This design was run with a modified .lib file in place of the original IHP SG13G2 PDK's. Gate delays, capacitances and power were changed (see the excerpt below), so these are not the results of the original IHP SG13G2. The PDK's .lef, .gds and wire RC files are unchanged.

## src/rtl/stopwatch_unit.sv

```systemverilog
// Hundredths-resolution stopwatch: synchronised start/stop, clear and lap keys,
// 00:00.00 .. 99:59.99 counting with a lap freeze of the displayed time.
module stopwatch_unit #(
   parameter int CLK_FREQ = 50000000,
   parameter int TICK_HZ  = 100
) (
   input  logic       clock,
   input  logic       reset_n,
   input  logic       start_stop,
   input  logic       clear,
   input  logic       lap,
   output logic [6:0] stopwatch_unit_mins,
   output logic [5:0] stopwatch_unit_secs,
   output logic [6:0] stopwatch_unit_decs,
   output logic       running,
   output logic       lap_active,
   output logic       rollover
);

   localparam int TICKS = CLK_FREQ / TICK_HZ;
   localparam int PW    = (TICKS > 2) ? $clog2(TICKS) : 1;
   localparam logic [PW-1:0] PS_MAX = PW'(TICKS - 1);

   typedef enum logic [1:0] {IDLE, RUNNING, PAUSED} state_t;

   state_t      state;
   logic [PW-1:0] presc;
   logic [6:0]  tm_mins;
   logic [5:0]  tm_secs;
   logic [6:0]  tm_decs;
   logic        lap_hold;
   logic        wrap;

   logic [2:0]  key_sync1;
   logic [2:0]  key_sync2;
   logic [2:0]  key_prev;
   logic [2:0]  key_armed;
   logic [1:0]  fill;
   logic [2:0]  events;
   logic        ev_ss;
   logic        ev_clr;
   logic        ev_lap;
   logic        tick;
   logic        at_max;

   // A key only arms after a genuine low sample, so one held through reset stays silent.
   always_ff @(posedge clock or negedge reset_n) begin
      if (!reset_n) begin
         key_sync1 <= '0;
         key_sync2 <= '0;
         key_prev  <= '0;
         key_armed <= '0;
         fill      <= '0;
      end else begin
         key_sync1 <= {lap, clear, start_stop};
         key_sync2 <= key_sync1;
         key_prev  <= key_sync2;
         fill      <= {fill[0], 1'b1};
         key_armed <= key_armed | (~key_sync2 & {3{fill[1]}});
      end
   end

   assign events = key_sync2 & ~key_prev & key_armed;
   assign ev_ss  = events[0];
   assign ev_clr = events[1];
   assign ev_lap = events[2];

   assign tick   = (state == RUNNING) && (presc == PS_MAX);
   assign at_max = (tm_decs == 7'd99) && (tm_secs == 6'd59) && (tm_mins == 7'd99);

   always_ff @(posedge clock or negedge reset_n) begin
      if (!reset_n) begin
         state               <= IDLE;
         presc               <= '0;
         tm_mins             <= '0;
         tm_secs             <= '0;
         tm_decs             <= '0;
         lap_hold            <= 1'b0;
         wrap                <= 1'b0;
         stopwatch_unit_mins <= '0;
         stopwatch_unit_secs <= '0;
         stopwatch_unit_decs <= '0;
         running             <= 1'b0;
         lap_active          <= 1'b0;
         rollover            <= 1'b0;
      end else begin
         wrap       <= 1'b0;
         running    <= (state == RUNNING);
         lap_active <= lap_hold;
         rollover   <= wrap;
         if (!lap_hold) begin
            stopwatch_unit_mins <= tm_mins;
            stopwatch_unit_secs <= tm_secs;
            stopwatch_unit_decs <= tm_decs;
         end

         case (state)
            IDLE: begin
               if (ev_clr) begin
                  presc    <= '0;
                  tm_mins  <= '0;
                  tm_secs  <= '0;
                  tm_decs  <= '0;
                  lap_hold <= 1'b0;
               end else if (ev_ss) begin
                  state <= RUNNING;
               end
            end
            RUNNING: begin
               // A tick coinciding with start_stop is still counted before pausing.
               if (tick) begin
                  presc <= '0;
                  wrap  <= at_max;
                  if (tm_decs == 7'd99) begin
                     tm_decs <= '0;
                     if (tm_secs == 6'd59) begin
                        tm_secs <= '0;
                        tm_mins <= (tm_mins == 7'd99) ? 7'd0 : tm_mins + 7'd1;
                     end else begin
                        tm_secs <= tm_secs + 6'd1;
                     end
                  end else begin
                     tm_decs <= tm_decs + 7'd1;
                  end
               end else begin
                  presc <= presc + PW'(1);
               end
               if (ev_ss)  state    <= PAUSED;
               if (ev_lap) lap_hold <= !lap_hold;
            end
            PAUSED: begin
               if (ev_clr) begin
                  state    <= IDLE;
                  presc    <= '0;
                  tm_mins  <= '0;
                  tm_secs  <= '0;
                  tm_decs  <= '0;
                  lap_hold <= 1'b0;
               end else begin
                  if (ev_ss)             state    <= RUNNING;
                  if (ev_lap && lap_hold) lap_hold <= 1'b0;
               end
            end
            default: state <= IDLE;
         endcase
      end
   end

endmodule
```

## config.mk

```make
export PLATFORM = ihp-sg13g2
export DESIGN_NAME = stopwatch_unit
export DESIGN_NICKNAME = d
export VERILOG_FILES = /design/src/rtl/stopwatch_unit.sv
export SDC_FILE = /design/constraint.sdc
export NUM_CORES = 1
export LEC_CHECK = 0
export ABC_CLOCK_PERIOD_IN_PS = 3600
export BUFFER_PORTS_ARGS = -buffer_cell sg13g2_buf_4
export CORE_ASPECT_RATIO = 0.7
export CORE_MARGIN = 18
export CORE_UTILIZATION = 63
export DETAILED_ROUTE_END_ITERATION = 8
export LIB_FILES = /design/modified/sg13g2_stdcell_typ_1p20V_25C.lib
export PLACE_DENSITY = 0.94
export SLEW_MARGIN = 5
export SYNTH_ARGS = -nofsm -noshare
export SYNTH_HDL_FRONTEND = slang
export SYNTH_SLANG_ARGS = --single-unit
```

## constraint.sdc

```tcl
create_clock -name clock -period 3.6 [get_ports clock]
set_clock_uncertainty 0.15 [all_clocks]
set_input_delay 0.72 -clock clock [delete_from_list [all_inputs] [get_ports clock]]
set_output_delay 0.72 -clock clock [all_outputs]
set_load 0.005 [all_outputs]
```

## ihp-sg13g2_excerpts/config.mk

```make
# From ihp-sg13g2/config.mk (excerpt)
# The design's config.mk overrides what is set with ?=.
export DONT_USE_CELLS += \
sg13g2_lgcp_1 \
sg13g2_sighold \
sg13g2_slgcp_1 \
sg13g2_dfrbp_2
export IO_PLACER_V ?= Metal2
export IO_PLACER_H ?= Metal3
export MIN_ROUTING_LAYER    ?= Metal2
export MAX_ROUTING_LAYER    ?= Metal5
```

## ihp-sg13g2_excerpts/tech.lef

```lef
# From ihp-sg13g2/lef/sg13g2_tech.lef (excerpt)
LAYER Metal1
  TYPE ROUTING ;
  DIRECTION HORIZONTAL ;
  PITCH 0.42 ;
  WIDTH 0.16 ;
END Metal1
LAYER Metal2
  TYPE ROUTING ;
  DIRECTION VERTICAL ;
  PITCH 0.48 ;
  WIDTH 0.20 ;
END Metal2
LAYER Metal3
  TYPE ROUTING ;
  DIRECTION HORIZONTAL ;
  PITCH 0.42 ;
  WIDTH 0.20 ;
END Metal3
LAYER Metal4
  TYPE ROUTING ;
  DIRECTION VERTICAL ;
  PITCH 0.48 ;
  WIDTH 0.20 ;
END Metal4
LAYER Metal5
  TYPE ROUTING ;
  DIRECTION HORIZONTAL ;
  PITCH 0.42 ;
  WIDTH 0.20 ;
END Metal5
# From ihp-sg13g2/lef/sg13g2_stdcell.lef (excerpt)
SITE CoreSite
  CLASS CORE ;
  SIZE 0.48 BY 3.78 ;
END CoreSite
```

## ihp-sg13g2_excerpts/setRC.tcl

```tcl
# From ihp-sg13g2/setRC.tcl (excerpt)
# kohm/um and pF/um, for estimates until the routed wires are extracted.
set_layer_rc -layer Metal2 -resistance 2.53519E-03 -capacitance 1.69121E-04
set_layer_rc -layer Metal3 -resistance 1.54329E-03 -capacitance 1.82832E-04
set_layer_rc -layer Metal4 -resistance 6.31424E-04 -capacitance 1.66454E-04
set_layer_rc -layer Metal5 -resistance 6.84051E-04 -capacitance 8.57431E-05
set_wire_rc -signal -resistance 2.07259E-03 -capacitance 1.73072E-04
set_wire_rc -clock -resistance 2.48603E-03 -capacitance 1.44812E-04
```

## ihp-sg13g2_excerpts/modified/cells.lib

```liberty
/* modified .lib (not the original values) */
/* An excerpt, not the whole library; the values are the modified ones that the flow read. It holds,
   for a selection of cell families, the type with the most total area after synthesis of the first
   run. Some cells of the worst setup path after synthesis of the first run are included. Delay
   tables are given for some arcs of that path, cut to the rows and columns near its slews and
   loads. Of an arc's conditions, only those that set its delay on the path are kept. The other
   tables are samples, cut to their first index points. Other cells, attributes and tables are
   omitted. */
/* /design/modified/sg13g2_stdcell_typ_1p20V_25C.lib (modified) */
library (sg13g2_stdcell_typ_1p20V_25C) {
  delay_model : table_lookup;
  capacitive_load_unit (1,pf);
  leakage_power_unit : "1pW";
  time_unit : "1ns";
  voltage_unit : "1V";
  nom_voltage : 1.2;
  power_lut_template (POWER_7x7ds1) {
    variable_1 : input_transition_time;
    variable_2 : total_output_net_capacitance;
  }
  lu_table_template (TIMING_DELAY_7x7ds1) {
    variable_1 : input_net_transition;
    variable_2 : total_output_net_capacitance;
  }
  power_lut_template (passive_POWER_7x1ds1) {
    variable_1 : input_transition_time;
  }
  cell (sg13g2_a21oi_1) {
    area : 9.072;
    cell_leakage_power : 103.029;
    pin (Y) {
      direction : "output";
      function : "!((A1*A2)+B1)";
      timing () {
        related_pin : "A1";
        timing_sense : negative_unate;
        timing_type : combinational;
        cell_rise (TIMING_DELAY_7x7ds1) {
          index_1 ("0.0186, 0.0966, 0.174");
          index_2 ("0.001, 0.0234, 0.039");
          values ( \
            "0.0337753, 0.128666, 0.19349", \
            "0.0523064, 0.152037, 0.217166", \
            "0.0624504, 0.171685, 0.237643" \
          );
        }
      }
    }
    pin (A1) {
      direction : "input";
      capacitance : 0.00310434;
    }
    pin (A2) {
      direction : "input";
      capacitance : 0.00314097;
    }
    pin (B1) {
      direction : "input";
      capacitance : 0.00296464;
    }
  }
  cell (sg13g2_and2_1) {
    area : 9.072;
    cell_leakage_power : 104.584;
    pin (X) {
      direction : "output";
      function : "(A*B)";
      timing () {
        related_pin : "A";
        timing_sense : positive_unate;
        timing_type : combinational;
        cell_rise (TIMING_DELAY_7x7ds1) {
          index_1 ("0.0186, 0.0966");
          index_2 ("0.001, 0.0234, 0.039");
          values ( \
            "0.079557, 0.162098, 0.214542", \
            "0.118185, 0.201894, 0.254246" \
          );
        }
      }
    }
    pin (A) {
      direction : "input";
      capacitance : 0.00233916;
    }
    pin (B) {
      direction : "input";
      capacitance : 0.00233323;
    }
  }
  cell (sg13g2_buf_1) {
    area : 7.2576;
    cell_leakage_power : 133.484;
    pin (X) {
      direction : "output";
      function : "A";
      timing () {
        related_pin : "A";
        timing_sense : positive_unate;
        timing_type : combinational;
        cell_rise (TIMING_DELAY_7x7ds1) {
          index_1 ("0.0186, 0.0966");
          index_2 ("0.001, 0.0234, 0.039");
          values ( \
            "0.0447308, 0.103784, 0.143002", \
            "0.0746769, 0.134305, 0.173588" \
          );
        }
      }
    }
    pin (A) {
      direction : "input";
      capacitance : 0.00255763;
    }
  }
  cell (sg13g2_dfrbpq_1) {
    area : 48.9888;
    cell_leakage_power : 484.99;
    pin (Q) {
      direction : "output";
      function : "IQ";
      timing () {
        related_pin : "CLK";
        timing_sense : non_unate;
        timing_type : rising_edge;
        cell_rise (TIMING_DELAY_7x7ds1) {
          index_1 ("0.0186, 0.0966");
          index_2 ("0.0234, 0.039");
          values ( \
            "0.203832, 0.243682", \
            "0.238926, 0.278883" \
          );
        }
      }
    }
    pin (CLK) {
      direction : "input";
      capacitance : 0.00373907;
      internal_power () {
        rise_power (passive_POWER_7x1ds1) {
          index_1 ("0.0186, 0.0966, 0.174");
          values ( \
            "0.0121515, 0.0117266, 0.0117556" \
          );
        }
      }
    }
    pin (D) {
      direction : "input";
      capacitance : 0.00191649;
    }
    pin (RESET_B) {
      direction : "input";
      capacitance : 0.00686699;
    }
    ff (IQ,IQN) {
      clear : "RESET_B'";
      clocked_on : "CLK";
      next_state : "D";
    }
  }
  cell (sg13g2_inv_1) {
    area : 5.4432;
    cell_leakage_power : 80.0141;
    pin (Y) {
      direction : "output";
      function : "!(A)";
      timing () {
        related_pin : "A";
        timing_sense : negative_unate;
        timing_type : combinational;
        cell_rise (TIMING_DELAY_7x7ds1) {
          index_1 ("0.0186, 0.0966");
          index_2 ("0.001, 0.0234, 0.039");
          values ( \
            "0.0156292, 0.0645216, 0.0973841", \
            "0.0302734, 0.096808, 0.13098" \
          );
        }
      }
    }
    pin (A) {
      direction : "input";
      capacitance : 0.0040431;
    }
  }
  cell (sg13g2_mux2_1) {
    area : 18.144;
    cell_leakage_power : 246.339;
    pin (X) {
      direction : "output";
      function : "(!S*A0)+(S*A1)";
      timing () {
        related_pin : "A0";
        timing_sense : positive_unate;
        timing_type : combinational;
        cell_rise (TIMING_DELAY_7x7ds1) {
          index_1 ("0.0186, 0.0966");
          index_2 ("0.001, 0.0234, 0.039");
          values ( \
            "0.105757, 0.200291, 0.259712", \
            "0.153296, 0.248276, 0.307826" \
          );
        }
      }
      internal_power () {
        related_pin : "S";
        rise_power (POWER_7x7ds1) {
          index_1 ("0.0186, 0.0966");
          index_2 ("0.001, 0.0234");
          values ( \
            "0.0104383, 0.010876", \
            "0.0103332, 0.0107487" \
          );
        }
      }
    }
    pin (A0) {
      direction : "input";
      capacitance : 0.0035591;
    }
    pin (A1) {
      direction : "input";
      capacitance : 0.0036923;
    }
    pin (S) {
      direction : "input";
      capacitance : 0.0064644;
    }
  }
  cell (sg13g2_nand2_1) {
    area : 7.2576;
    cell_leakage_power : 97.4947;
    pin (Y) {
      direction : "output";
      function : "!(A*B)";
    }
    pin (A) {
      direction : "input";
      capacitance : 0.00277049;
    }
    pin (B) {
      direction : "input";
      capacitance : 0.002859;
    }
  }
  cell (sg13g2_nand3b_1) {
    area : 12.7008;
    pin (Y) {
      direction : "output";
      function : "!(!A_N*B*C)";
      timing () {
        related_pin : "B";
        timing_sense : negative_unate;
        timing_type : combinational;
        cell_fall (TIMING_DELAY_7x7ds1) {
          index_1 ("0.0186, 0.0966, 0.174, 0.3294");
          index_2 ("0.001, 0.0234");
          values ( \
            "0.0669155, 0.22898", \
            "0.0964232, 0.268867", \
            "0.116639, 0.305878", \
            "0.144332, 0.369757" \
          );
        }
      }
    }
    pin (A_N) {
      direction : "input";
      capacitance : 0.00213366;
    }
    pin (B) {
      direction : "input";
      capacitance : 0.00285417;
    }
    pin (C) {
      direction : "input";
      capacitance : 0.00287025;
    }
  }
  cell (sg13g2_nor2_1) {
    area : 7.2576;
    cell_leakage_power : 65.5096;
    pin (Y) {
      direction : "output";
      function : "!(A+B)";
      timing () {
        related_pin : "A";
        timing_sense : negative_unate;
        timing_type : combinational;
        cell_rise (TIMING_DELAY_7x7ds1) {
          index_1 ("0.0186, 0.0966, 0.174");
          index_2 ("0.001, 0.0234, 0.039");
          values ( \
            "0.030622, 0.126229, 0.191768", \
            "0.0478957, 0.148949, 0.214708", \
            "0.0572816, 0.168773, 0.235371" \
          );
        }
      }
    }
    pin (A) {
      direction : "input";
      capacitance : 0.00364882;
    }
    pin (B) {
      direction : "input";
      capacitance : 0.00350287;
    }
  }
  cell (sg13g2_o21ai_1) {
    area : 9.072;
    cell_leakage_power : 130.439;
    pin (Y) {
      direction : "output";
      function : "!((A1+A2)*B1)";
      timing () {
        related_pin : "A1";
        timing_sense : negative_unate;
        timing_type : combinational;
        cell_rise (TIMING_DELAY_7x7ds1) {
          index_1 ("0.0186, 0.0966, 0.174");
          index_2 ("0.001, 0.0234, 0.039");
          values ( \
            "0.0882308, 0.295188, 0.436899", \
            "0.12586, 0.337962, 0.480047", \
            "0.150327, 0.37457, 0.517175" \
          );
        }
      }
      timing () {
        related_pin : "A2";
        timing_sense : negative_unate;
        timing_type : combinational;
        cell_rise (TIMING_DELAY_7x7ds1) {
          index_1 ("0.0966, 0.174");
          index_2 ("0.001, 0.0234");
          values ( \
            "0.116025, 0.332629", \
            "0.143275, 0.378569" \
          );
        }
      }
      timing () {
        related_pin : "B1";
        timing_sense : negative_unate;
        timing_type : combinational;
        when : "(!A1 * A2)";
        cell_fall (TIMING_DELAY_7x7ds1) {
          index_1 ("0.0966, 0.174, 0.3294, 0.6408");
          index_2 ("0.001, 0.0234");
          values ( \
            "0.0677407, 0.217675", \
            "0.0823106, 0.262229", \
            "0.100952, 0.330932", \
            "0.124994, 0.430024" \
          );
        }
      }
      internal_power () {
        related_pin : "B1";
        rise_power (POWER_7x7ds1) {
          index_1 ("0.0186, 0.0966, 0.174");
          index_2 ("0.001, 0.0234");
          values ( \
            "0.00146722, 0.00191215", \
            "0.00133435, 0.00170767", \
            "0.00146281, 0.00158234" \
          );
        }
      }
    }
    pin (A1) {
      direction : "input";
      capacitance : 0.00306811;
    }
    pin (A2) {
      direction : "input";
      capacitance : 0.00303995;
    }
    pin (B1) {
      direction : "input";
      capacitance : 0.00292076;
    }
  }
  cell (sg13g2_or2_1) {
    area : 9.072;
    pin (X) {
      direction : "output";
      function : "(A+B)";
      timing () {
        related_pin : "A";
        timing_sense : positive_unate;
        timing_type : combinational;
        cell_fall (TIMING_DELAY_7x7ds1) {
          index_1 ("0.0966, 0.174, 0.3294, 0.6408");
          index_2 ("0.001, 0.0234");
          values ( \
            "0.157494, 0.24195", \
            "0.183948, 0.270575", \
            "0.222312, 0.313347", \
            "0.275166, 0.375402" \
          );
        }
      }
    }
    pin (A) {
      direction : "input";
      capacitance : 0.00298719;
    }
    pin (B) {
      direction : "input";
      capacitance : 0.00277952;
    }
  }
  cell (sg13g2_or4_1) {
    area : 14.5152;
    cell_leakage_power : 179.958;
    pin (X) {
      direction : "output";
      function : "(A+B+C+D)";
    }
    pin (A) {
      direction : "input";
      capacitance : 0.0031313;
    }
    pin (B) {
      direction : "input";
      capacitance : 0.00302155;
    }
    pin (C) {
      direction : "input";
      capacitance : 0.00298191;
    }
    pin (D) {
      direction : "input";
      capacitance : 0.00288257;
    }
  }
  cell (sg13g2_tiehi) {
    area : 7.2576;
    cell_leakage_power : 77.8086;
    pin (L_HI) {
      direction : "output";
      function : "1";
    }
  }
  cell (sg13g2_xor2_1) {
    area : 14.5152;
    cell_leakage_power : 184.817;
    pin (X) {
      direction : "output";
      function : "(A^B)";
      timing () {
        related_pin : "A";
        timing_sense : non_unate;
        timing_type : combinational;
        cell_rise (TIMING_DELAY_7x7ds1) {
          index_1 ("0.0186, 0.0966, 0.174");
          index_2 ("0.001, 0.0234, 0.039");
          values ( \
            "0.0505045, 0.163974, 0.241688", \
            "0.0751121, 0.19244, 0.270407", \
            "0.090171, 0.216402, 0.295022" \
          );
        }
      }
    }
    pin (A) {
      direction : "input";
      capacitance : 0.00574527;
    }
    pin (B) {
      direction : "input";
      capacitance : 0.00513561;
    }
  }
}
```

(results with the modified .lib)
**Yosys cells after proc, flatten, opt, wreduce, memory -nomap -nowiden**

Cells that the tools add are included.

- Add/sub/neg operators: 4
- Eq/ne operators: 15
- Muxes and demuxes: 29
- Bitwise gates (word level): 6
- Reduce and logical (&&, ||, !) cells: 15

Operators by type and width:

| cell | number |
|---|---|
| 7-bit two-way mux | 7 |
| 19-bit two-way mux | 2 |
| 19-bit case mux with 2 select lines | 1 |
| 7-bit case mux with 2 select lines | 2 |
| 6-bit two-way mux | 4 |
| 19-bit by 1-bit adder with 19-bit output, second input constant | 1 |
| 19-bit == test, second input constant | 1 |
| 7-bit by 1-bit adder with 7-bit output, second input constant | 2 |
| 7-bit == test, second input constant | 2 |
| 6-bit case mux with 2 select lines | 1 |
| 2-bit != test, second input constant | 5 |
| 3-bit bitwise AND | 3 |
| 2-bit two-way mux | 4 |
| 4-bit AND reduction | 2 |
| 6-bit by 1-bit adder with 6-bit output, second input constant | 1 |
| 6-bit == test, second input constant | 1 |
| 1-bit two-way mux | 6 |
| 2-bit by 1-bit != test with 1-bit output, second input constant | 3 |
| 3-bit NOT | 2 |
| 2-bit case mux with 3 select lines | 1 |
| 5-bit AND reduction | 1 |
| 1-bit logical AND | 4 |
| 2-bit AND reduction | 2 |
| 3-bit != test, second input constant | 1 |
| other kinds (10) | 10 |

- Flip-flop bits (word level): 80
- Input bits: 5
- Output and inout port bits: 23
- Word-level logic and storage cells: 87

**Depth between registers and ports, before layout**

Gate-level depths: netlist of the first run.

- Depth in word-level cells: 7
- Mapped depth: 8

**Worst setup path before layout of the first run**

OpenSTA, ideal clock, no wires.

- Path type: reg2reg
- From: register tm_decs[0]
- To: register tm_mins[5]
- Library setup time: 0.124 ns
- Arrival: 1.400 ns
- Data required time: 3.326 ns
- Setup slack: 1.925 ns
- Stages on the path, launching flop included: 7
- Path buffers: 0
- Path through: dfrbpq_1 > nand3b_1 > or4_1 > o21ai_1 > o21ai_1 > or2_1 > o21ai_1

- Longest elaborated chain between the ends: 3

RTL lines:

| item | line | RTL |
|---|---|---|
| from (decl) | 30 | `logic [6:0] tm_decs;` |
| from (signal assigned) | 123 | `tm_decs <= tm_decs + 7'd1;` |
| 7-bit == test | 114 | `if (tm_decs == 7'd99) begin` |
| 2-bit by 1-bit != test with 1-bit output (no source line) | - |  |
| 5-bit AND reduction (no source line) | - |  |
| to (signal assigned) | 118 | `tm_mins <= (tm_mins == 7'd99) ? 7'd0 : tm_mins + 7'd1;` |
| to (decl) | 28 | `logic [6:0] tm_mins;` |

Every way passes these cells.
A chain may end at the register's enable or synchronous reset.

**Final worst setup path of the first run**

Ends and elaborated chain as after synthesis.

**The excerpt's cells in the synthesized netlist of the first run**

Instances and area:

| cell | number | area of all instances (um^2) |
|---|---|---|
| dfrbpq_1 | 80 | 3919.1 |
| o21ai_1 | 41 | 372.0 |
| mux2_1 | 15 | 272.2 |
| nand2_1 | 28 | 203.2 |
| nor2_1 | 28 | 203.2 |
| a21oi_1 | 19 | 172.4 |
| inv_1 | 17 | 92.5 |
| xor2_1 | 6 | 87.1 |
| nand3b_1 | 6 | 76.2 |
| or4_1 | 5 | 72.6 |
| and2_1 | 7 | 63.5 |
| buf_1 | 8 | 58.1 |
| or2_1 | 3 | 27.2 |
| tiehi | 1 | 7.3 |
| types not in the excerpt (15) | 72 | 785.6 |
| all cells | 336 | 6412.0 |

**Slew, load and delay along the worst setup path after synthesis of the first run**

OpenSTA, ideal clock, no wires.

- Path type: reg2reg
- Clock arrival at the launching flip-flop: 0.0000 ns

Arc by arc:

| cell | timing arc | edges | slew at the input (ns) | fanout | load (pF) | arc delay (ns) | arrival at the output (ns) |
|---|---|---|---|---|---|---|---|
| dfrbpq_1 | CLK -> Q | rise -> rise | 0.0000 | 8 | 0.0240 | 0.1971 | 0.1971 |
| nand3b_1 | B -> Y | rise -> fall | 0.0972 | 3 | 0.0096 | 0.1628 | 0.3599 |
| or4_1 | D -> X | fall -> fall | 0.1318 | 5 | 0.0151 | 0.3000 | 0.6599 |
| o21ai_1 | A2 -> Y | fall -> rise | 0.1048 | 3 | 0.0096 | 0.2034 | 0.8632 |
| o21ai_1 | B1 -> Y | rise -> fall | 0.1834 | 6 | 0.0178 | 0.2207 | 1.0839 |
| or2_1 | A -> X | fall -> fall | 0.1814 | 2 | 0.0058 | 0.2046 | 1.2885 |
| o21ai_1 | A1 -> Y | fall -> rise | 0.0504 | 1 | 0.0019 | 0.1120 | 1.4005 |

- Arrival: 1.4005 ns
- Data required time: 3.3257 ns
- Setup slack: 1.9252 ns

(results with the modified .lib)
==> results_dict.tcl, run 1 <==
set metrics [dict create \
    status "finished with violations" \
    violations "max-fanout violations" \
    die_y_um 120 \
    syn_inst 336 \
    diodes 0 \
    cts-root-buf "buf_4" \
    syn_to_final_growth_pct 13.9 \
    dp_slack_ps 1650 \
    grt-ovfl-total 0 \
    hold_class "reg -> reg" \
    max_slew_margin_pct 84.4 \
    drv_fanout 1 \
    maxCapViolCount 0 \
    syn-cell-area_um2 6410 \
    holdBufCountCts 0 \
    path_cells "nand3b_1 -> or4_1 -> o21ai_1 -> o21ai_1 -> or2_1 -> o21ai_1" \
    clkTransAtPathRegs_ps 30 \
    dr_total_vias 2756 \
    tap_cells 0 \
    synth_mux_area_share_pct 4.56 \
    clockBufferDepth 2 \
    slew_violations 0 \
    gp_congestion 0.471 \
    final_area_um2 7300 \
    synth.avg_cell_area_um2 19.1 \
    drive_above_1_share_pct 11.9 \
    place_area_um2 6910 \
    vias_per_cell 6.96 \
    fin_cells 396 \
    grt_antenna_before_repair 0 \
    post-cts-setup-buffers 0 \
    wl_metal2_um 5220 \
    synth-seq-area-share_pct 61.1 \
    synth_compound_area_share_pct 10.0 \
    wl_metal4_um 593 \
    finalHoldViolCount 0 \
    synth_seq_cells 80 \
    vdd.ir_drop.worst_mv 3.29 \
    synth_ff_type "dfrbpq_1" \
    start_util_pct 64.3 \
    cts_buffers 17 \
    setup_tns_ps 0 \
    crit_path_top_delay_cell "or4_1" \
    die_area_um2 18900 \
    powerDensity_nw_per_um2 311 \
    synth_comb_area_leader "simple AND/OR/NAND/NOR gates" \
    drt_first_pass_iters 4 \
    worstPathArrival_ps 2080 \
    core_um2 9980 \
    wl_metal3_um 4560 \
    worstSetupEndpointType "flop" \
    yosys.cell_types.count 29 \
    drtIter0Drc 267 \
    fp.dieW_um 157 \
    drc 0 \
    period_minus_slack_ps 2040 \
    worst_slew_pin_slew_ps 392 \
    post_cts_resized 0 \
    grt_pass1_wl_um 17000 \
    worstPathRequired_ps 3640 \
    r2r_slack_ps 1560 \
    p_leak_nw 265 \
    synthXorXnorAreaFrac_pct 2.49 \
    insertion_delay_ps 320 \
    grt_max_degree 17 \
    syn-num-nets 341 \
    synth_warnings 1 \
    cpPeakStageDelay_ps 350 \
    crit_fanout 8 \
    grt_pass1_vias 2738 \
    fin_ws_ps 1560 \
    rsz0062_at_grt "no" \
    cts_tree "done" \
    global_route.usage.total_pct 8.05 \
    hpwlAfterDp_um 7600 \
    ant_nets 0 \
    path_common_cell "o21ai_1" \
    start_kind "flop" \
    wirelength_um 10400 \
    cts.sinks 80 \
    wl_per_cell_um 26.3 \
    portBuffers 27 \
    fin_crit_sh_pct 56.7 \
    numPlacedInstances 379 \
    nNetsFinal 403 \
    finalSetupViolCount 0 \
    critical_path_class "reg -> reg" \
    boundaryPins 28 \
    finalPower_mw 2.27 \
    timing.fmax_mhz 490 \
    row_count 22 \
    synth-simple-area-share_pct 19.1 \
    cts_htree_levels 4 \
]
## path summary, 6_finish.rpt
check | depth (start not counted) | from | to
hold reg to reg | 0 | key_sync1[1] | key_sync2[1]
max in group asynchronous | 4 | reset_n | stopwatch_unit_decs[5]
setup / recovery | 6 | tm_decs[0] | tm_mins[5]
hold / removal | 0 | key_sync1[1] | key_sync2[1]
min in group asynchronous | 1 | reset_n | key_sync2[0]
setup reg to reg | 6 | tm_decs[0] | tm_mins[5]
## where the power goes
group | total [mW] | internal (mW) | switching, mW
Combinational | 0.216 | 0.0882 | 0.128
Clock | 0.669 | 0.409 | 0.260
Sequential | 1.39 | 1.37 | 0.0226
Total | 2.27 | 1.86 | 0.410
## per-stage QoR
stage,util (%),hold slack [ps]
final,73.2,29.4
after global routing,73.2,30.0
after CTS,73.2,30.4
after detailed placement,69.3,22.2
after global placement,69.3,21.1
after floorplan,-,20.0
## synth_stat cells, types with 5 or more instances
cell type   n  area [µm²]
xor2_1      6        87.1
dfrbpq_1   80        3920
mux2_1     15         272
nand3_1    22         200
o21ai_1    41         372
a21oi_1    19         172
xnor2_1     5        72.6
nand4_1    10         109
or4_1       5        72.6
nor3_1     10        90.7
nand2_1    28         203
a21o_1      5        63.5
nand2b_1    5        45.4
inv_1      17        92.5
buf_1       8        58.1
nor2_1     28         203
nand3b_1    6        76.2
nor4_1      5        54.4
and2_1      7        63.5
## worst max-delay path, delay by kind of cell, from the launching register on
family          cells  cell delay, ps
compound gates      3             730
flops               1             240
simple gates        3             790
## placed cells by master (no fill, tap or decap)
master and count:
xor2_1 6, xnor2_1 5, mux2_1 15, or2_1 3, nor4_1 5, or4_1 5
buf_1 25, nand2_1 28, and4_1 2, nand3_1 22, mux2_2 1, tiehi 1
buf_8 16, nor2_1 28, nand4_1 10, inv_1 17, o21ai_1 41, nor3_1 10
a21oi_1 19, dfrbpq_1 80, and4_2 1, a221oi_1 1, a21o_1 5, and2_1 7
nor4_2 1, buf_4 28, a22oi_1 2, nand2b_1 5, nand3b_1 6, or3_1 1
## final cells by class
type | instances | area [µm²]
fillers | 408 | 2670
flip-flops and latches | 80 | 3920
repair buffers | 52 | 573
clock buffers | 17 | 392
inverters | 17 | 92.5
multi-input cells | 229 | 2320
tie cells | 1 | 7.26
## state kept, by name (all words and copies together), names as in the netlist
register             flops
fill                     2
tm_mins                  7
lap_active               1
key_sync1                3
tm_secs                  6
key_armed                3
key_prev                 3
stopwatch_unit_mins      7
wrap                     1
key_sync2                3
state                    2
stopwatch_unit_decs      7
running                  1
stopwatch_unit_secs      6
rollover                 1
presc                   19
tm_decs                  7
lap_hold                 1
## cells by family after synthesis
kind of cell	Yosys count
simple gates	134
flops	80
compound gates	68
buf+inv	26
mux	16
xor+xnor	11
other cells	1
## routing by layer
| layer | GRT usage (%) | vias up | part of all wire (%) |
|---|---|---|---|
| Metal1 | - | 1374 | - |
| Metal2 | 20.2 | 1273 | 50 |
| Metal3 | 12.4 | 105 | 44 |
| Metal4 | 0.646 | 4 | 5.7 |
| Metal5 | 0 | - | 0.16 |
(Power assumes the default switching activity.)
==> inputs of run 2 (changes only) <==
- ABC_CLOCK_PERIOD_IN_PS: 3600 -> 1800
- CORE_UTILIZATION: 63 -> 53
- PLACE_DENSITY: 0.94 -> 0.85
- clock period: 3.6 -> 1.8 ns (I/O delays scaled with it)
(results with the modified .lib)
==> results_dict.tcl, run 2 (synthesis results as in run 1) <==
set metrics [dict create \
    finalHoldViolCount 0 \
    grt-ovfl-total 0 \
    gp_congestion 0.473 \
    worstPathArrival_ps 1760 \
    drv_fanout 1 \
    start_util_pct 53.9 \
    cts_buffers 17 \
    maxCapViolCount 0 \
    nNetsFinal 434 \
    drc 0 \
    insertion_delay_ps 310 \
    boundaryPins 28 \
    cpPeakStageDelay_ps 330 \
    die_area_um2 21400 \
    powerDensity_nw_per_um2 601 \
    worstSetupEndpointType "flop" \
    max_slew_margin_pct 89.4 \
    finalSetupViolCount 0 \
    final_common_cell "dfrbpq_1" \
    tap_cells 0 \
    die_y_um 128 \
    dr_total_vias 2739 \
    rsz0062_at_grt "yes" \
    clockBufferDepth 2 \
    period_minus_slack_ps 1740 \
    critical_path_class "reg -> reg" \
    utilization_pct 63.9 \
    timing.fmax_mhz 576 \
    largest_reg_flops 19 \
    diodes 0 \
    hold_ws_ps 28.2 \
    crit_path_top_delay_cell "or4_1" \
    core_um2 11900 \
    drtIter0Drc 229 \
    drt_first_pass_iters 4 \
    fp.dieW_um 167 \
    drive_above_1_share_pct 13.6 \
    largest_register "presc" \
    final_cell_mix "dfrbpq_1 (78), buf_1 (48), o21ai_1 (41), buf_4 (30)" \
    grt_pass1_wl_um 17000 \
    dp_slack_ps -43.9 \
    p_leak_nw 399 \
    violations "max-fanout violations" \
    start_kind "flop" \
    cts-root-buf "buf_4" \
    path_cells "nand3b_1 -> or4_1 -> o21ai_1 -> o21ai_1 -> buf_2 -> or2_1 -> o21ai_1" \
    status "finished with violations" \
    crit_fanout 5 \
    cts_tree "done" \
    worst_slew_pin_slew_ps 265 \
    vdd.ir_drop.worst_mv 12.2 \
    cts.sinks 80 \
    portBuffers 27 \
    clkTransAtPathRegs_ps 30 \
    ant_nets 0 \
    hpwlAfterDp_um 7680 \
    worstPathRequired_ps 1830 \
    row_count 24 \
    path_common_cell "o21ai_1" \
    hold_class "reg -> reg" \
    syn_to_final_growth_pct 18.5 \
    slew_violations 0 \
    grt_max_degree 17 \
    fin_ws_ps 63.5 \
    vias_per_cell 6.41 \
    fin_crit_sh_pct 96.5 \
    wl_per_cell_um 24.0 \
    fillers 568 \
    grt_pass1_vias 2755 \
    cts_htree_levels 4 \
    grt_antenna_before_repair 0 \
    global_route.usage.total_pct 6.97 \
    wirelength_um 10300 \
]
## run 2: changes by cell type in the layout (fill, tap and decap cells not counted), moves of 2 or more
cell and delta:
buf_1 +23, buf_2 +3, buf_4 +2, dfrbpq_1 -2, dfrbpq_2 +2, dlygate4sd3_1 +3
## run 2: metrics by stage
step                      area, µm²  cells  TNS [ps]  total power, mW
after floorplan                6410    336         0             3.08
after detailed placement       7000    390     -79.3             3.24
after CTS                      7470    414         0             4.58
after global placement         7000    390         0             3.23
after global routing           7600    427     -58.6             4.70
final                          7600    427         0             4.57
## run 2: worst max-delay path: cells and delay by family (launching register included)
family                 cells  cell delay, ps
and+or+nand+nor            3             660
AOI/OAI and AO/OA          3             500
DFF                        1             170
buffers and inverters      1             110
## run 2: area by class of cell
class                      count  area, µm²  share of cell area, %
inverter                      17       92.5                   1.22
clock buffer                  17        392                   5.16
timing repair buffer          83        846                   11.1
tie                            1       7.26                 0.0955
sequential                    80       3920                   51.6
multi-input combinational    229       2340                   30.8
## run 2: routing by layer
layer / wire [µm] / track usage (%)
Metal3: 4540 / 11.1
Metal2: 5200 / 17.7
Metal5: 16 / 0
Metal4: 494 / 0.0671
## run 2: repair_timing
action                                  4_1_cts  5_1_grt
hold buffers                                  3        0
resized for setup                             0        7
gates cloned                                  0        0
hold endpoints to repair                      3        0
pin swaps                                     0       12
setup buffers                                 4       13
endpoints found under the setup margin        2       11
## run 2: report_power, final
| group | total [mW] | internal (mW) | switching [mW] |
|---|---|---|---|
| Clock | 1.32 | 0.817 | 0.505 |
| Sequential | 2.78 | 2.74 | 0.0437 |
| Combinational | 0.467 | 0.202 | 0.265 |
| Total | 4.57 | 3.75 | 0.814 |
## run 2: path summary, 6_finish.rpt
| kind | from | to | slack (ps) | cells after the start |
|---|---|---|---|---|
| setup / recovery | tm_decs[2] | tm_mins[2] | 60 | 7 |
| hold / removal | wrap | rollover | 30 | 0 |
| setup reg to reg | tm_decs[2] | tm_mins[2] | 60 | 7 |
| hold reg to reg | wrap | rollover | 30 | 0 |
| max in group asynchronous | reset_n | stopwatch_unit_decs[4] | 950 | 3 |
| min in group asynchronous | reset_n | running | 90 | 1 |
==> inputs of run 3 (changes only) <==
--- a/config.mk
+++ b/config.mk
@@ -13,4 +13,6 @@
 export DETAILED_ROUTE_END_ITERATION = 8
+export HOLD_SLACK_MARGIN = 0.12
 export LIB_FILES = /design/modified/sg13g2_stdcell_typ_1p20V_25C.lib
 export PLACE_DENSITY = 0.85
+export SETUP_SLACK_MARGIN = 0.02
 export SLEW_MARGIN = 5
--- a/constraint.sdc
+++ b/constraint.sdc
@@ -4,2 +4,2 @@
 set_output_delay 0.36 -clock clock [all_outputs]
-set_load 0.005 [all_outputs]
+set_load 0.1 [all_outputs]
(results with the modified .lib)
==> results_dict.tcl, run 3 (synthesis results as in run 1) <==
set metrics [dict create \
    hpwlAfterDp_um 7680 \
    diodes 0 \
    start_util_pct 53.9 \
    final_common_cell "dfrbpq_1" \
    crit_fanout 5 \
    portBuffers 27 \
    drc 0 \
    final_cell_mix "dfrbpq_1 (76), buf_1 (48), o21ai_1 (41), buf_4 (30), nor2_1 (28)" \
    p_leak_nw 386 \
    drtIter0Drc 204 \
    worstPathArrival_ps 1770 \
    path_cells "nand3b_1 -> or4_1 -> o21ai_1 -> o21ai_1 -> buf_2 -> or2_1 -> o21ai_1" \
    clkTransAtPathRegs_ps 30 \
    utilization_pct 65.7 \
    ant_nets 0 \
    clockBufferDepth 2 \
    powerDensity_nw_per_um2 593 \
    fp.dieW_um 167 \
    worstSetupEndpointType "flop" \
    violations "max-fanout violations" \
    grt_antenna_before_repair 0 \
    timing.fmax_mhz 575 \
    slew_violations 0 \
    max_slew_margin_pct 89.4 \
    worstPathRequired_ps 1830 \
    start_kind "flop" \
    grt_pass1_vias 2809 \
    die_area_um2 21400 \
    largest_register "presc" \
    vdd.ir_drop.worst_mv 12.2 \
    finalSetupViolCount 0 \
    cts_tree "done" \
    grt_pass1_wl_um 17400 \
    core_um2 11900 \
    swShare_pct 18.7 \
    crit_path_top_delay_cell "or4_1" \
    cts.sinks 80 \
    hold_class "reg -> reg" \
    tap_cells 0 \
    boundaryPins 28 \
    pwr-share-comb_pct 11.5 \
    global_route.usage.total_pct 7.11 \
    critical_path_class "reg -> reg" \
    nNetsFinal 447 \
    syn_to_final_growth_pct 21.8 \
    intPower_mw 3.77 \
    place_area_um2 7000 \
    cts-root-buf "buf_4" \
    status "finished with violations" \
    vias_per_cell 6.34 \
    fin_crit_sh_pct 96.6 \
    wirelength_um 10500 \
    maxCapViolCount 0 \
    wl_per_cell_um 23.8 \
    drv_fanout 1 \
    rsz0062_at_grt "yes" \
    multiInputGateArea_um2 2340 \
    cts_htree_levels 4 \
    die_y_um 128 \
    cpPeakStageDelay_ps 320 \
    gp_congestion 0.473 \
    regArea_um2 3930 \
    drive_above_1_share_pct 13.4 \
    grt-ovfl-total 0 \
    pwr-share-seq_pct 60.0 \
    worst_slew_pin_slew_ps 266 \
    power_frac_clock_pct 28.5 \
    insertion_delay_ps 310 \
    period_minus_slack_ps 1740 \
    grt_max_degree 17 \
    finalHoldViolCount 0 \
    cts_buffers 17 \
    largest_reg_flops 19 \
    path_common_cell "o21ai_1" \
    final_area_um2 7810 \
    p_sw_mw 0.868 \
    row_count 24 \
    fillers 558 \
    drt_first_pass_iters 4 \
    dr_total_vias 2790 \
]
==> run 3: per-stage QoR <==
stage,hold slack (ps),power [mW],setup TNS (ps),worst slack (ps),std cells
floorplan,20.0,3.13,0,125,336
detailed placement,20.6,3.30,-79.3,-43.9,390
CTS,123,4.64,0,74.8,427
global route,128,4.77,-21.1,-21.1,440
finish,117,4.64,0,61.3,440
global placement,20.3,3.28,0,69.9,390
==> run 3: cell type report <==
type                       count  share of cell area, %
sequential                    80                   50.3
multi-input combinational    229                   29.9
timing repair buffer          96                   13.5
clock buffer                  17                   5.02
inverter                      17                   1.18
tie                            1                 0.0929
==> run 3: power groups by stage <==
| stage | registers [mW] | clock network, mW | logic, mW |
|---|---|---|---|
| floorplan | 2.84 | 0 | 0.291 |
| global placement | 2.80 | 0 | 0.481 |
| detailed placement | 2.80 | 0 | 0.494 |
| CTS | 2.78 | 1.34 | 0.522 |
| global route | 2.79 | 1.41 | 0.573 |
| finish | 2.78 | 1.32 | 0.533 |
==> run 3: critical path: cells and delay by family, from the launching register on <==
kind / cells / cell delay [ps]
AOI/OAI and AO/OA: 3 / 500
buffers and inverters: 1 / 110
DFF: 1 / 170
and+or+nand+nor: 3 / 650
==> run 3: path summary, 6_finish.rpt <==
kind / cells after the start / startpoint / end / slack [ps]
worst max-delay path: 7 / tm_decs[2] / tm_mins[2] / 60
worst min-delay path: 1 / presc[15] / presc[15] / 120
min in group asynchronous: 2 / reset_n / running / 420
max in group asynchronous: 4 / reset_n / stopwatch_unit_secs[1] / 620
worst min register to register: 1 / presc[15] / presc[15] / 120
worst max register to register: 7 / tm_decs[2] / tm_mins[2] / 60
==> run 3: per-layer routing <==
metal	vias to the layer above	global-route usage (%)	wire length [µm]
Metal5	-	0	16
Metal3	85	11.2	4620
Metal2	1241	18.1	5360
Metal4	2	0.0671	487
Metal1	1462	-	-
==> run 3: timing repair <==
item,in CTS,in global routing
hold endpoints to repair,18,0
gates resized for setup,0,8
setup endpoints to repair,2,11
pin swaps,0,14
setup buffers,4,13
hold buffers,16,0
